File: config.mk
export PLATFORM = asap7
export DESIGN_NAME = mod_updown_counter
export DESIGN_NICKNAME = d
export VERILOG_FILES = /design/src/rtl/counter_pkg.sv /design/src/rtl/mod_counter_next.sv /design/src/rtl/mod_updown_counter.sv
export SDC_FILE = /design/constraint.sdc
export NUM_CORES = 1
export LEC_CHECK = 0
export ABC_AREA = 0
export BUFFER_PORTS_ARGS = -buffer_cell BUFx3_ASAP7_75t_R
export CORE_MARGIN = 2
export CORE_UTILIZATION = 53
export CORNER = WC
export DETAILED_ROUTE_END_ITERATION = 8
export PLACE_DENSITY_LB_ADDON = 0.05
export SYNTH_ARGS = -nofsm -noshare
export SYNTH_HDL_FRONTEND = slang
export SYNTH_HIERARCHICAL = 1
export SYNTH_MINIMUM_KEEP_SIZE = 0
export SYNTH_SLANG_ARGS = --single-unit
File: constraint.sdc
# times in ps, capacitances in fF
create_clock -name clk -period 510 [get_ports clk]
set_input_delay 51 -clock clk [delete_from_list [all_inputs] [get_ports clk]]
set_output_delay 51 -clock clk [all_outputs]
set_load 2 [all_outputs]
File: src/rtl/counter_pkg.sv
// Shared encodings and parameter legality check for the modulo-N counter family.
//   DIR_UP / DIR_DN      : up_dn encodings
//   MODE_WRAP / MODE_SAT : sat encodings
//   params_legal()       : WIDTH/MOD/RST_VAL legality, evaluated at elaboration
package counter_pkg;

   localparam logic DIR_UP    = 1'b1;
   localparam logic DIR_DN    = 1'b0;
   localparam logic MODE_WRAP = 1'b0;
   localparam logic MODE_SAT  = 1'b1;

   localparam int unsigned WIDTH_MIN = 2;
   localparam int unsigned WIDTH_MAX = 32;

   // True when 2 <= WIDTH <= 32, 2 <= MOD <= 2**WIDTH and RST_VAL < MOD.
   function automatic bit params_legal(input int unsigned     width,
                                       input longint unsigned modulus,
                                       input longint unsigned rst_val);
      bit ok;
      ok = (width >= WIDTH_MIN) && (width <= WIDTH_MAX) &&
           (modulus >= 64'd2) && (modulus <= (64'd1 << width)) &&
           (rst_val < modulus);
      return ok;
   endfunction

endpackage

File: src/rtl/mod_counter_next.sv
// Combinational next-count logic for mod_updown_counter.
//   i_out          : current count
//   i_up_dn        : direction (DIR_UP / DIR_DN)
//   i_sat          : mode (MODE_WRAP / MODE_SAT)
//   o_next_c       : count to take on an enabled edge
//   o_at_bound_c   : count sits at the bound in the current direction
//   o_wrap_evt_c   : enabled edge would wrap
//   o_sat_evt_c    : enabled edge would be blocked by saturation
module mod_counter_next
   import counter_pkg::*;
#(
   parameter int unsigned     WIDTH = 4,
   parameter longint unsigned MOD   = 16
) (
   input  logic [WIDTH-1:0] i_out,
   input  logic             i_up_dn,
   input  logic             i_sat,
   output logic [WIDTH-1:0] o_next_c,
   output logic             o_at_bound_c,
   output logic             o_wrap_evt_c,
   output logic             o_sat_evt_c
);

   localparam int unsigned    EW      = WIDTH + 1;
   // The modulus may equal 2**WIDTH, so it is held one bit wider than the count.
   localparam logic [WIDTH:0] MOD_EXT = EW'(MOD);
   localparam logic [WIDTH:0] MAX_EXT = EW'(MOD - 64'd1);

   logic [WIDTH:0] w_inc;
   logic [WIDTH:0] w_dec;
   logic           w_bound_up;
   logic           w_bound_dn;

   // Extended-width steps: an up step reaching MOD or a down step borrowing marks the bound.
   always_comb begin
      w_inc      = {1'b0, i_out} + EW'(1);
      w_dec      = {1'b0, i_out} - EW'(1);
      w_bound_up = (w_inc == MOD_EXT);
      w_bound_dn = w_dec[WIDTH];
   end

   always_comb begin
      o_next_c     = i_out;
      o_at_bound_c = (i_up_dn == DIR_UP) ? w_bound_up : w_bound_dn;
      o_wrap_evt_c = o_at_bound_c && (i_sat == MODE_WRAP);
      o_sat_evt_c  = o_at_bound_c && (i_sat == MODE_SAT);
      if (!o_at_bound_c) begin
         o_next_c = (i_up_dn == DIR_UP) ? w_inc[WIDTH-1:0] : w_dec[WIDTH-1:0];
      end else if (i_sat == MODE_WRAP) begin
         o_next_c = (i_up_dn == DIR_UP) ? '0 : MAX_EXT[WIDTH-1:0];
      end
   end

endmodule

File: src/rtl/mod_updown_counter.sv
// Parametrised modulo-MOD up/down counter with load, clear and wrap/saturate mode.
//   clk, rstn        : clock, asynchronous active-low reset
//   clr              : synchronous clear (highest priority)
//   load, load_val   : synchronous parallel load, clamped to MOD-1
//   en, up_dn, sat   : count enable, direction, saturate mode
//   out              : registered count, always < MOD
//   tc               : combinational terminal count, for cascading into the next stage's en
//   wrap             : registered one-cycle pulse on a wrapping step
//   ovf              : sticky flag, set by any wrap or blocked saturating step
module mod_updown_counter
   import counter_pkg::*;
#(
   parameter int unsigned     WIDTH   = 4,
   parameter longint unsigned MOD     = 16,
   parameter longint unsigned RST_VAL = 0
) (
   input  logic             clk,
   input  logic             rstn,
   input  logic             clr,
   input  logic             load,
   input  logic [WIDTH-1:0] load_val,
   input  logic             en,
   input  logic             up_dn,
   input  logic             sat,
   output logic [WIDTH-1:0] out,
   output logic             tc,
   output logic             wrap,
   output logic             ovf
);

   if (!params_legal(WIDTH, MOD, RST_VAL)) begin : g_bad_params
      $error("mod_updown_counter: illegal WIDTH/MOD/RST_VAL combination");
   end

   localparam int unsigned    EW      = WIDTH + 1;
   localparam logic [WIDTH:0] MOD_EXT = EW'(MOD);
   localparam logic [WIDTH-1:0] MAX_VAL = WIDTH'(MOD - 64'd1);
   localparam logic [WIDTH-1:0] RST_OUT = WIDTH'(RST_VAL);

   logic [WIDTH-1:0] r_out;
   logic             r_wrap;
   logic             r_ovf;

   logic [WIDTH-1:0] w_next;
   logic             w_at_bound;
   logic             w_wrap_evt;
   logic             w_sat_evt;
   logic [WIDTH-1:0] w_load_clamp;
   logic [WIDTH-1:0] w_out_d;
   logic             w_wrap_d;
   logic             w_ovf_d;

   mod_counter_next #(
      .WIDTH (WIDTH),
      .MOD   (MOD)
   ) u_next (
      .i_out        (r_out),
      .i_up_dn      (up_dn),
      .i_sat        (sat),
      .o_next_c     (w_next),
      .o_at_bound_c (w_at_bound),
      .o_wrap_evt_c (w_wrap_evt),
      .o_sat_evt_c  (w_sat_evt)
   );

   // Out-of-range load values clamp to the top of the count range.
   always_comb begin
      w_load_clamp = ({1'b0, load_val} >= MOD_EXT) ? MAX_VAL : load_val;
   end

   // Priority mux: clr > load > en > hold.
   always_comb begin
      w_out_d  = r_out;
      w_wrap_d = 1'b0;
      w_ovf_d  = r_ovf;
      if (clr) begin
         w_out_d = '0;
         w_ovf_d = 1'b0;
      end else if (load) begin
         w_out_d = w_load_clamp;
      end else if (en) begin
         w_out_d  = w_next;
         w_wrap_d = w_wrap_evt;
         w_ovf_d  = r_ovf | w_wrap_evt | w_sat_evt;
      end
   end

   always_ff @(posedge clk or negedge rstn) begin
      if (!rstn) begin
         r_out  <= RST_OUT;
         r_wrap <= 1'b0;
         r_ovf  <= 1'b0;
      end else begin
         r_out  <= w_out_d;
         r_wrap <= w_wrap_d;
         r_ovf  <= w_ovf_d;
      end
   end

   assign out  = r_out;
   assign wrap = r_wrap;
   assign ovf  = r_ovf;
   assign tc   = en & w_at_bound;

endmodule
## Word-level counts from Yosys, hierarchy flattened

Index checks and enable logic that the tools add are counted.
Widths: inputs -> output; s select.

- $add $sub $neg: 2
- Bitwise operators: 4
- Multiplexer cells: 14
- Reduce and logical (&&, ||, !) cells: 6
- Eq/ne operators: 3

Operators by type and width:

| cell | count |
|---|---|
| $mux 4 | 7 |
| $mux 1 | 7 |
| $add 4x1->5 const B | 1 |
| $eq 5x5->1 const B | 1 |
| $sub 4x1->5 const B | 1 |
| $ne 4x4->1 const B | 1 |
| $reduce_and 2->1 | 2 |
| $reduce_bool 3->1 | 1 |
| $logic_and 1x1->1 | 2 |
| $ne 2x2->1 const B | 1 |
| $or 1x1->1 | 2 |
| $reduce_bool 2->1 | 1 |
| $and 1x1->1 | 1 |
| $not 1->1 | 1 |

- Logic and storage cells: 32
- Output and inout bits: 7
- Input port bits: 11
- Flip-flop bits (word level): 6

## Depth between registers and ports, before layout

Gate-level depths: netlist of the first run.

- Depth in word-level cells: 9
- Mapped depth: 9
- Mapped depth without buffers: 8

## Hierarchy

Netlist of the first run, hierarchy kept.

Modules (own cells, without submodules):

| module | sequential area each (sq um) | area each (sq um) | cells an instance | instances |
|---|---|---|---|---|
| mod_updown_counter | 2.274 | 5.409 | 40 | 1 |
| mod_counter_next | 0.000 | 4.345 | 44 | 1 |

## Worst setup path after synthesis of the first run

OpenSTA, ideal clock, no wires.

- Path type: flip-flop to flip-flop
- Start: register r_out[3] (netlist: out[3])
- End: register r_out[3] (netlist: out[3])
- Path slack: 33.0 ps
- Required time: 498.8 ps
- Clock period less this slack: 477.0 ps
- Arrival: 465.9 ps
- Cell stages (with the launch flop): 10
- Cell sequence: DFFASRHQNx1 > INVx1 > INVx1 > OR4x2 > AOI21x1 > AOI211x1 > AND2x2 > OR3x1 > OA211x2 > BUFx2

- Longest elaborated chain between the ends: 7

Ends and longest elaborated chain:

| element | line | text |
|---|---|---|
| start: declaration | mod_updown_counter.sv:40 | `logic [WIDTH-1:0] r_out;` |
| start signal: assignment | mod_updown_counter.sv:94 | `r_out <= w_out_d;` |
| $add 4x1->5 | mod_counter_next.sv:36 | `w_inc = {1'b0, i_out} + EW'(1);` |
| $eq 5x5->1 | mod_counter_next.sv:38 | `w_bound_up = (w_inc == MOD_EXT);` |
| $mux 1 | mod_counter_next.sv:44 | `o_at_bound_c = (i_up_dn == DIR_UP) ? w_bound_up : w_bound_dn;` |
| $mux 4 * | mod_counter_next.sv:47 | `if (!o_at_bound_c) begin` |
| via w_next[3] | mod_updown_counter.sv:44 | `logic [WIDTH-1:0] w_next;` |
| $mux 4 * | mod_updown_counter.sv:81 | `end else if (en) begin` |
| $mux 4 * | mod_updown_counter.sv:79 | `end else if (load) begin` |
| $mux 4 * | mod_updown_counter.sv:76 | `if (clr) begin` |

The timed path passes the listed nets; every way through them passes the cells marked *. The select of a mux whose other input is x is not followed.
A chain may end at the register's enable or synchronous reset.

## Final worst setup path of the first run

- Start: register r_out[0] (netlist: out[0])
- End: output port tc

- Longest elaborated chain between the ends: 4

Ends and longest elaborated chain:

| element | line | text |
|---|---|---|
| $add 4x1->5 | mod_counter_next.sv:36 |  |
| $eq 5x5->1 | mod_counter_next.sv:38 |  |
| $mux 1 * | mod_counter_next.sv:44 |  |
| via w_at_bound | mod_updown_counter.sv:45 | `logic w_at_bound;` |
| $and 1x1->1 * | mod_updown_counter.sv:103 | `assign tc = en & w_at_bound;` |
| end: declaration | mod_updown_counter.sv:26 | `output logic tc,` |

The timed path passes the listed nets; every way through them passes the cells marked *.

==> results.env, run 1 <==
NUMBER_OF_INPUT_AND_OUTPUT_PORT_BUFFERS_INSERTED=17
FMAXACHIEVABLE_GHz=2.13
DIE_WIDTH_UM=8.29
POWER.STATIC_LEAKAGE_nW=137
TIMING.FINAL.CRIT_SHARE_PCT=92.1
CRIT_PATH_MAX_FANOUT=10
PIN_COUNT_OF_THE_BIGGEST_NET_ENTERING_GLOBAL_ROUTING=15
M3_LENGTH_UM=96
SYNTH-COMPOUND-AREA-SHARE_PCT=21.2
MAXCAPVIOLCOUNT=0
POSTSYNTH.ASYNCRESETSHARE_PCT=100
VIA_COUNT_OF_THE_FIRST_GLOBAL_ROUTING_PASS=705
POWER_DENSITY_mW_PER_MM2=2850
SYNTH_TOP_AREA_SHARE_PCT=23.3
GRT_UTIL_M4_PCT=1.98
ANTENNA-DIODE-COUNT=0
FINAL.MIN_CLOCK_PERIOD_PS=470
POST-SYNTH-TOP-AREA-CELL='DFFASRHQNx1_ASAP7_75t_R'
CLK_PIN_SLEW_PS=18
ROUTE.FINAL.WIRE_LENGTH_UM=203
DRT_ITER0_MARKERS=18
SYNTH_XOR_XNOR_AREA_SHARE_PCT=1.64
SYNTH_TOP_CELLS_BY_COUNT='INVx1_ASAP7_75t_R (14), NOR2x1_ASAP7_75t_R (8), DFFASRHQNx1_ASAP7_75t_R (6)'
MAX-CLOCK-PATH-BUFFERS=2
SYNTH_SIMPLE_GATE_AREA_SHARE_PCT=36.6
FINAL_DESIGN_AREA_NO_FILL_UM2=11.8
PLACE.DETAILED.HPWL_UM=164
LAYOUT_CELL_SHARE_WITH_DRIVE_STRENGTH_BEYOND_1_PCT=44.8
YOSYS.CELL_TYPES.COUNT=26
CLOCK_LATENCY_PS=52
POWER.IR.VDD_WORST_mV=0.967
OUTCOME='finished, final reports clean'
ROUTED_WIRE_LENGTH_PER_INSTANCE_UM=1.50
GLOBAL_ROUTE_WIRE_LENGTH_BEFORE_REPAIR_UM=313
TIMING.CRITICAL_PATH.ARRIVAL_PS=419
POSTSYNTHREGISTERBITS=6
VIA_PER_INST=5.94
PIN_COUNT=18
CLKPWRFRAC_PCT=24.4
CTSRESIZECOUNT=0
DIE_AREA_UM2=68.7
GLOBAL_ROUTE.PEAK_USAGE_LAYER='M2'
DIE_H_UM=8.29
ACTUAL_TRANSITION_AT_THE_WORST_MAX_TRANSITION_PIN_PS=146
SYN-INSTANCE-COUNT=84
DRT_DRC_VIOLATIONS_LEFT=0
DRT-M2-WL_UM=72
DETAIL-ROUTE-ANTENNA-NETS=0
CTS_MADE_BUFFERS=3
LAST_WEIGHTED_CONGESTION_VALUE_OF_THE_ROUTABILITY_DRIVEN_PLACER=0.551
CRITPATHLAUNCHTYPE='flop'
SETUP_VIOL=0
POST-SYNTH-TOP-COUNT-CELL='INVx1_ASAP7_75t_R'
GRT.OVERFLOW.TOTAL=0
FIN_TNS_SETUP_PS=0
CORE-AREA_UM2=17.1
SYNTH_COMB_AREA_LEADER='simple AND/OR/NAND/NOR gates'
RSZ0062_AT_GRT='no'
AREA_AFTER_DPL_UM2=11.5
POWER_REPORT.INTERNAL_TOTAL_mW=0.0213
FP-ROW-COUNT=15
GRT.TOTAL_USAGE_PCT=3.53
SYNTH-SEQ-AREA-SHARE_PCT=23.3
GRT_USE_M3_PCT=6.75
SYNTH_AREA_PER_CELL_UM2=0.116
VIAS=802
WORSTSETUPENDPOINTTYPE='output port'
COMBPWRFRAC_PCT=50.3
POWER_SWITCHING_SHARE_PCT=36.4
WORST_EP_REQUIRED_TIME_PS=459
SYNTH.AREA.TOP_CELLS='DFFASRHQNx1_ASAP7_75t_R (23%), NOR2x1_ASAP7_75t_R (7.2%), INVx1_ASAP7_75t_R (6.3%), AND2x4_ASAP7_75t_R (6.0%), OA211x2_ASAP7_75t_R (6.0%)'
TIMING_HOLD_VIOLATIONS_FINAL=0
PROPORTION_OF_POWER_DRAWN_BY_FLIP_FLOPS_AND_LATCHES_PCT=25.3
SYNTH_FA_HA_AREA_SHARE_PCT=0
FIN_SKEW_PS=2.59
CTS.SINK_COUNT=6
TOTAL_SWITCHING_POWER_mW=0.0123
DETAIL_ROUTE.FIRST_PASS.ITERATIONS=3
CTS_ROOT_BUF='BUFx2_ASAP7_75t_R'
MAPPEDNETLISTAREA_UM2=9.75
TOTAL_POWER_mW=0.0337
FINAL_NET_COUNT=118
TRITONCTS='done'
DOMINANTREGCELLSYNTH='DFFASRHQNx1_ASAP7_75t_R'
TIMING.FINAL.MAX_SLEW_VIOLATIONS=0
SYNTHESIS_TO_FINISH_AREA_GROWTH_PCT=21.4
SETUP_CRIT_PATH_KIND='reg -> out'
HOLD_SLACK_PS=11.9
M4_WIRELENGTH_UM=23
CLASS_OF_THE_WORST_HOLD_PATH='in -> async'
INITIAL_UTILIZATION_PCT=57.2
HTREEDEPTH=1
MAXSLEWHEADROOM_PCT=54.3
SYNTH.YOSYS.WARNINGS=33
GLOBAL_ROUTE.USAGE.M2_PCT=7.12
final cells by class:
| type | instances | area [µm²] |
|---|---|---|
| flip-flops and latches | 6 | 2.27 |
| fillers | 109 | 5.22 |
| well taps | 30 | 0.875 |
| clock buffers | 3 | 0.219 |
| inverters | 14 | 0.612 |
| tie cells | 6 | 0.262 |
| multi-input cells | 55 | 5.80 |
| repair buffers | 21 | 1.79 |
per-stage QoR:
step	instances	util [%]	setup slack, ps
6_report	135	69.4	40.2
5_1_grt	135	69.4	27.2
4_1_cts	135	69.4	40.6
3_5_place_dp	131	67.7	53.9
3_3_place_gp	131	67.7	57.8
2_1_floorplan	89	-	33.0
layout by cell type, fill, tap and decap left out, types with 4 or more instances in the layout:
cell / Yosys / final
TIEHIx1_ASAP7_75t_R: 1 / 6
NOR2x1_ASAP7_75t_R: 8 / 8
DFFASRHQNx1_ASAP7_75t_R: 6 / 6
BUFx3_ASAP7_75t_R: 2 / 18
AO21x1_ASAP7_75t_R: 5 / 5
INVx1_ASAP7_75t_R: 14 / 14
AND2x4_ASAP7_75t_R: 4 / 4
OR3x1_ASAP7_75t_R: 5 / 5
OA21x2_ASAP7_75t_R: 4 / 4
BUFx2_ASAP7_75t_R: 2 / 6
AND4x2_ASAP7_75t_R: 4 / 4
OA211x2_ASAP7_75t_R: 5 / 5
sequential cells by signal (all words and copies together) (netlist names):
signal,cells
wrap,1
out,4
ovf,1
final timing paths:
check / slack (ps) / start / endpoint / cells past startpoint
setup / recovery: 40 / out[0] / tc / 6
hold reg to reg: 107 / ovf / ovf / 2
setup reg to reg: 50 / out[2] / out[2] / 8
max in group asynchronous: 483 / rstn / out[0] / 2
hold / removal: 12 / rstn / out[3] / 2
min in group clk: 40 / clr / out[0] / 3
kinds of logic after synthesis:
| family | Yosys count |
|---|---|
| and+or+nand+nor | 35 |
| buffers and inverters | 22 |
| AOI/OAI and AO/OA | 19 |
| DFF | 6 |
| xor gates and xnor gates | 1 |
| other | 1 |
routing by layer:
layer | part of all wire (%) | vias up
M7 | 0 | -
M2 | 35 | 418
M1 | - | 323
M3 | 47 | 48
M6 | 0 | 0
M5 | 5.4 | 0
M4 | 11 | 13
power by group through the flow:
| stage | registers [mW] | clock network, mW | logic (mW) |
|---|---|---|---|
| after floorplan | 0.00858 | 0 | 0.0142 |
| after global placement | 0.00865 | 0 | 0.0167 |
| after detailed placement | 0.00865 | 0 | 0.0168 |
| after CTS | 0.00852 | 0.00835 | 0.0169 |
| after global routing | 0.00855 | 0.00854 | 0.0177 |
| final | 0.00851 | 0.00824 | 0.0170 |
worst max-delay path, stage by stage, from the launching register on:
cell	delay, ps
DFFASRHQNx1_ASAP7_75t_R	91
INVx1_ASAP7_75t_R	55
BUFx3_ASAP7_75t_R	58
OR5x1_ASAP7_75t_R	69
OAI21x1_ASAP7_75t_R	25
AND2x2_ASAP7_75t_R	40
BUFx3_ASAP7_75t_R	27
timing repair:
action                    in CTS  in global routing
hold buffers                   1                  0
setup buffers                  0                  0
hold endpoints to repair       6                  0
No activity file was read; power rests on OpenSTA's default activity.
==> run 2: changes to the inputs <==
- BUFFER_PORTS_ARGS: -buffer_cell BUFx3_ASAP7_75t_R -> unset
- CORE_UTILIZATION: 53 -> 60
- DONT_BUFFER_PORTS: unset -> 1
==> results.env, run 2 (same netlist as run 1, synthesis figures left out) <==
ROUTE.FINAL.WIRE_LENGTH_UM=203
DRT_ITER0_MARKERS=8
LAYOUT_CELL_SHARE_WITH_DRIVE_STRENGTH_BEYOND_1_PCT=36.3
MOST-COMMON-LAYOUT-CELLS='INVx1_ASAP7_75t_R (14), BUFx2_ASAP7_75t_R (9), NOR2x1_ASAP7_75t_R (8), DFFASRHQNx1_ASAP7_75t_R (6), TIEHIx1_ASAP7_75t_R (6)'
FINAL_NET_COUNT=104
TIMING.FINAL.CRIT_SHARE_PCT=92.0
GRT.OVERFLOW.TOTAL=0
CTS_ROOT_BUF='BUFx2_ASAP7_75t_R'
FMAXACHIEVABLE_GHz=2.13
INITIAL_UTILIZATION_PCT=65.5
TOTAL_POWER_mW=0.0310
FINAL_DESIGN_AREA_NO_FILL_UM2=10.5
HTREEDEPTH=1
LAYOUT_CELLS_EXCL_FILL=119
CLASS_OF_THE_WORST_HOLD_PATH='in -> reg'
FIN_SKEW_PS=4.42
WORSTSETUPENDPOINTTYPE='flop'
PLACE_INST=113
TIMING.FINAL.MAX_SLEW_VIOLATIONS=0
DIE_AREA_UM2=64.5
MAXCAPVIOLCOUNT=0
SETUP_VIOL=0
NUMBER_OF_INPUT_AND_OUTPUT_PORT_BUFFERS_INSERTED=0
TRITONCTS='done'
PIN_COUNT_OF_THE_BIGGEST_NET_ENTERING_GLOBAL_ROUTING=15
POWER.STATIC_LEAKAGE_nW=109
MULTI_INPUT_LOGIC_AREA_UM2=5.80
PLACE.DETAILED.HPWL_UM=165
POWER.IR.VDD_WORST_mV=0.862
AREA_AFTER_DPL_UM2=10.1
DETAIL_ROUTE.FIRST_PASS.ITERATIONS=2
DIE_H_UM=8.03
OUTCOME='finished, final reports clean'
MAX-CLOCK-PATH-BUFFERS=2
CRIT_PATH_MAX_FANOUT=10
RSZ0062_AT_GRT='no'
SYNTHESIS_TO_FINISH_AREA_GROWTH_PCT=7.77
MAXSLEWHEADROOM_PCT=62.8
CTS_MADE_BUFFERS=3
DETAIL-ROUTE-ANTENNA-NETS=0
SETUP_CRIT_PATH_KIND='reg -> reg'
VIAS=767
POWER_DENSITY_mW_PER_MM2=2950
CTSRESIZECOUNT=0
WORST_EP_REQUIRED_TIME_PS=556
CORE-AREA_UM2=14.9
NUM-FILL-CELLS=103
CLOCK_LATENCY_PS=54
GLOBAL_ROUTE_WIRE_LENGTH_BEFORE_REPAIR_UM=335
CTS.SINK_COUNT=6
CRITPATHLAUNCHTYPE='flop'
CLK_PIN_SLEW_PS=20
FINAL.MIN_CLOCK_PERIOD_PS=469
REGAREA_UM2=2.27
VIA_PER_INST=6.45
LARGEST_REGISTER_FFS=4
LAYOUT.CELLS.MOST_COMMON='INVx1_ASAP7_75t_R'
DRT_DRC_VIOLATIONS_LEFT=0
ROUTED_WIRE_LENGTH_PER_INSTANCE_UM=1.71
TIMING_HOLD_VIOLATIONS_FINAL=0
PIN_COUNT=18
GRT.TOTAL_USAGE_PCT=4.02
VIA_COUNT_OF_THE_FIRST_GLOBAL_ROUTING_PASS=694
FP-ROW-COUNT=14
LAST_WEIGHTED_CONGESTION_VALUE_OF_THE_ROUTABILITY_DRIVEN_PLACER=0.509
ACTUAL_TRANSITION_AT_THE_WORST_MAX_TRANSITION_PIN_PS=119
CTS_SETUP_BUFFERS=0
FIN_TNS_SETUP_PS=0
ANTENNA-DIODE-COUNT=0
DIE_WIDTH_UM=8.03
TIMING.CRITICAL_PATH.ARRIVAL_PS=515
-- run 2: changes by cell type in the layout (fill, tap and decap cells not counted), sizes merged --
cell and delta:
BUF -14
-- run 2: power by group --
group	leakage, nW	switching, mW	internal [mW]	total [mW]
Combinational	94.0	0.00685	0.00686	0.0138
Clock	2.83	0.00408	0.00465	0.00873
Sequential	12.2	0.000446	0.00803	0.00849
-- run 2: what timing repair did --
| item | 4_1_cts | 5_1_grt |
|---|---|---|
| hold buffers | 3 | 0 |
| endpoints found under the hold margin | 7 | 0 |
| setup endpoints to repair | 0 | 0 |
-- run 2: cell type report --
cell class | count | share of cell area (%)
clock buffer | 3 | 2.08
inverter | 14 | 5.83
multi-input combinational | 55 | 55.2
sequential | 6 | 21.6
tap | 28 | 7.77
tie | 6 | 2.50
timing repair buffer | 7 | 4.99
-- run 2: stage by stage --
stage	hold WS, ps	setup WS [ps]	utilization, %
floorplan	22.8	33.0	-
global placement	23.0	44.9	67.6
detailed placement	23.0	38.0	67.6
CTS	13.2	37.3	70.5
global route	12.5	25.5	70.5
finish	14.4	41.0	70.5
-- run 2: worst paths after layout --
check,start,end,slack [ps],cells past startpoint
max in group asynchronous,rstn,out[2],477,2
min reg2reg,ovf,ovf,126,2
min in group asynchronous,rstn,ovf,14,2
max,out[0],out[1],41,8
max reg2reg,out[0],out[1],41,8
min,load,out[0],14,2
-- run 2: metal layers --
metal  vias up  wire, µm  part of all wire [%]  GRT usage [%]
M1         295         -                     -              -
M2         399        69                    34           7.52
M3          59        90                    44           7.70
M4          14        23                    11           1.49
M5           0        19                   9.4           3.01
M6           0         0                     0              0
M7           -         0                     0              0
-- run 2: critical path: stages (launching register included) --
cell and delay, ps:
DFFASRHQNx1_ASAP7_75t_R 98, INVx1_ASAP7_75t_R 54, BUFx2_ASAP7_75t_R 73, NOR2x1_ASAP7_75t_R 29, AO32x1_ASAP7_75t_R 46, AO21x1_ASAP7_75t_R 36
AND2x4_ASAP7_75t_R 30, OR3x1_ASAP7_75t_R 43, OA211x2_ASAP7_75t_R 53
==> run 3: changes to the inputs <==
==> constraint.sdc (replaced) <==
# times in ps, capacitances in fF
create_clock -name clk -period 520 [get_ports clk]
set_input_delay 52 -clock clk [delete_from_list [all_inputs] [get_ports clk]]
set_output_delay 52 -clock clk [all_outputs]
set_load 10 [all_outputs]
==> results.env, run 3 (same netlist as run 1, synthesis figures left out) <==
OUTCOME='finished, final reports clean'
DIE_WIDTH_UM=8.03
RSZ0062_AT_GRT='no'
CTS_MADE_BUFFERS=3
POWER_DENSITY_mW_PER_MM2=3090
ACTUAL_TRANSITION_AT_THE_WORST_MAX_TRANSITION_PIN_PS=169
FINAL.MIN_CLOCK_PERIOD_PS=461
PIN_COUNT=18
DIE_H_UM=8.03
COMBPWRFRAC_PCT=49.2
MAXCAPVIOLCOUNT=0
TIMING.FINAL.CRIT_SHARE_PCT=88.7
POWER.STATIC_LEAKAGE_nW=111
VIA_COUNT_OF_THE_FIRST_GLOBAL_ROUTING_PASS=663
FIN_SKEW_PS=2.80
WORSTSETUPENDPOINTTYPE='output port'
PLACE.DETAILED.HPWL_UM=158
TIMING.FINAL.MAX_SLEW_VIOLATIONS=0
FIN_TNS_SETUP_PS=0
FINAL_DESIGN_AREA_NO_FILL_UM2=10.6
CTSRESIZECOUNT=0
ROUTE.FINAL.WIRE_LENGTH_UM=196
POWER.IR.VDD_WORST_mV=1.15
CRIT_PATH_MAX_FANOUT=16
GLOBAL_ROUTE_WIRE_LENGTH_BEFORE_REPAIR_UM=306
SETUP_VIOL=0
LAYOUT_CELLS_EXCL_FILL=119
GRT.OVERFLOW.TOTAL=0
DETAIL_ROUTE.FIRST_PASS.ITERATIONS=2
PIN_COUNT_OF_THE_BIGGEST_NET_ENTERING_GLOBAL_ROUTING=17
TRITONCTS='done'
CTS_ROOT_BUF='BUFx2_ASAP7_75t_R'
SYNTHESIS_TO_FINISH_AREA_GROWTH_PCT=8.22
TIMING_HOLD_VIOLATIONS_FINAL=0
LAST_WEIGHTED_CONGESTION_VALUE_OF_THE_ROUTABILITY_DRIVEN_PLACER=0.536
INITIAL_UTILIZATION_PCT=65.5
HTREEDEPTH=1
CLASS_OF_THE_WORST_HOLD_PATH='in -> reg'
FMAXACHIEVABLE_GHz=2.17
CLOCK_LATENCY_PS=52
LAYOUT_CELL_SHARE_WITH_DRIVE_STRENGTH_BEYOND_1_PCT=40.7
NUMBER_OF_INPUT_AND_OUTPUT_PORT_BUFFERS_INSERTED=0
CLK_PIN_SLEW_PS=19
MAX-CLOCK-PATH-BUFFERS=2
HOLD_SLACK_PS=14.7
PROPORTION_OF_POWER_DRAWN_BY_FLIP_FLOPS_AND_LATCHES_PCT=25.9
POWER_REPORT.INTERNAL_TOTAL_mW=0.0192
WORST_PATH_LARGEST_CELL_DELAY_PS=103
CLKPWRFRAC_PCT=24.9
UTILIZATION_PCT=70.8
CRITPATHLAUNCHTYPE='flop'
DRT_DRC_VIOLATIONS_LEFT=0
FP-ROW-COUNT=14
DRT_ITER0_MARKERS=16
SETUP_CRIT_PATH_KIND='reg -> out'
VIA_PER_INST=6.21
TIMING.CRITICAL_PATH.ARRIVAL_PS=409
CRIT_SLOWEST_CELL='DFFASRHQNx1_ASAP7_75t_R'
DETAIL-ROUTE-ANTENNA-NETS=0
CTS.SINK_COUNT=6
FINAL_NET_COUNT=104
LARGEST_REGISTER_FFS=4
MOST-COMMON-LAYOUT-CELLS='INVx1_ASAP7_75t_R (10), BUFx2_ASAP7_75t_R (10), NOR2x1_ASAP7_75t_R (8), DFFASRHQNx1_ASAP7_75t_R (6), TIEHIx1_ASAP7_75t_R (6)'
DIE_AREA_UM2=64.5
POWER_SWITCHING_SHARE_PCT=40.9
GRT.TOTAL_USAGE_PCT=3.63
WORSTPATHCELLLIST='INVx2 > AND4x2 > INVx1 > OAI21x1 > AND2x2'
WORST_EP_REQUIRED_TIME_PS=468
PLACE_INST=113
CORE-AREA_UM2=14.9
ANTENNA-DIODE-COUNT=0
MAXSLEWHEADROOM_PCT=47.3
VIAS=739
AREA_AFTER_DPL_UM2=10.1
ROUTED_WIRE_LENGTH_PER_INSTANCE_UM=1.65
TOTAL_SWITCHING_POWER_mW=0.0133
[run 3: cell types whose count changed in the layout (fill, tap and decap cells not counted)]
| cell | delta |
|---|---|
| INVx1_ASAP7_75t_R | -4 |
| BUFx2_ASAP7_75t_R | +1 |
| INVx2_ASAP7_75t_R | +4 |
| BUFx3_ASAP7_75t_R | -1 |
[run 3: area by class of cell]
cell class / instances / area, µm²
clock buffer: 3 / 0.219
fill: 99 / 4.34
inverter: 14 / 0.671
multi-input combinational: 55 / 5.80
sequential: 6 / 2.27
tap: 28 / 0.816
tie: 6 / 0.262
timing repair buffer: 7 / 0.510
[run 3: per-layer routing]
metal | routed length [µm] | GRT usage, %
M7 | 0 | 0
M6 | 0 | 0
M5 | 10 | 1.57
M4 | 22 | 2.23
M3 | 94 | 7.14
M2 | 68 | 6.76
[run 3: worst max-delay path: cells and delay by family (launching register included)]
| family | cells | cell delay, ps |
|---|---|---|
| buffers and inverters | 2 | 78 |
| and+or+nand+nor | 2 | 140 |
| DFF | 1 | 103 |
| AOI/OAI and AO/OA | 1 | 32 |
[run 3: stage by stage]
step | total power [mW] | setup slack [ps]
floorplan | 0.0250 | 24.6
global placement | 0.0240 | 79.2
detailed placement | 0.0241 | 76.7
CTS | 0.0325 | 58.7
global route | 0.0338 | 46.2
finish | 0.0326 | 58.5
[run 3: worst paths after layout]
| path | endpoint | startpoint | slack (ps) | depth (start not counted) |
|---|---|---|---|---|
| min in group asynchronous | ovf | rstn | 17 | 2 |
| min reg2reg | out[0] | out[0] | 145 | 3 |
| min | out[0] | load | 15 | 2 |
| max | tc | out[0] | 59 | 5 |
| max in group asynchronous | out[1] | rstn | 487 | 2 |
| max reg2reg | out[3] | out[0] | 74 | 7 |
[run 3: power by group through the flow]
stage / Combinational [mW] / Sequential [mW] / Clock (mW)
global route: 0.0167 / 0.00849 / 0.00863
finish: 0.0160 / 0.00845 / 0.00810
CTS: 0.0159 / 0.00846 / 0.00813
detailed placement: 0.0155 / 0.00859 / 0
global placement: 0.0154 / 0.00859 / 0
floorplan: 0.0165 / 0.00853 / 0
[run 3: what timing repair did]
| action | 4_1_cts | 5_1_grt |
|---|---|---|
| hold buffers | 2 | 1 |
| hold endpoints to repair | 6 | 1 |
| setup buffers | 0 | 0 |
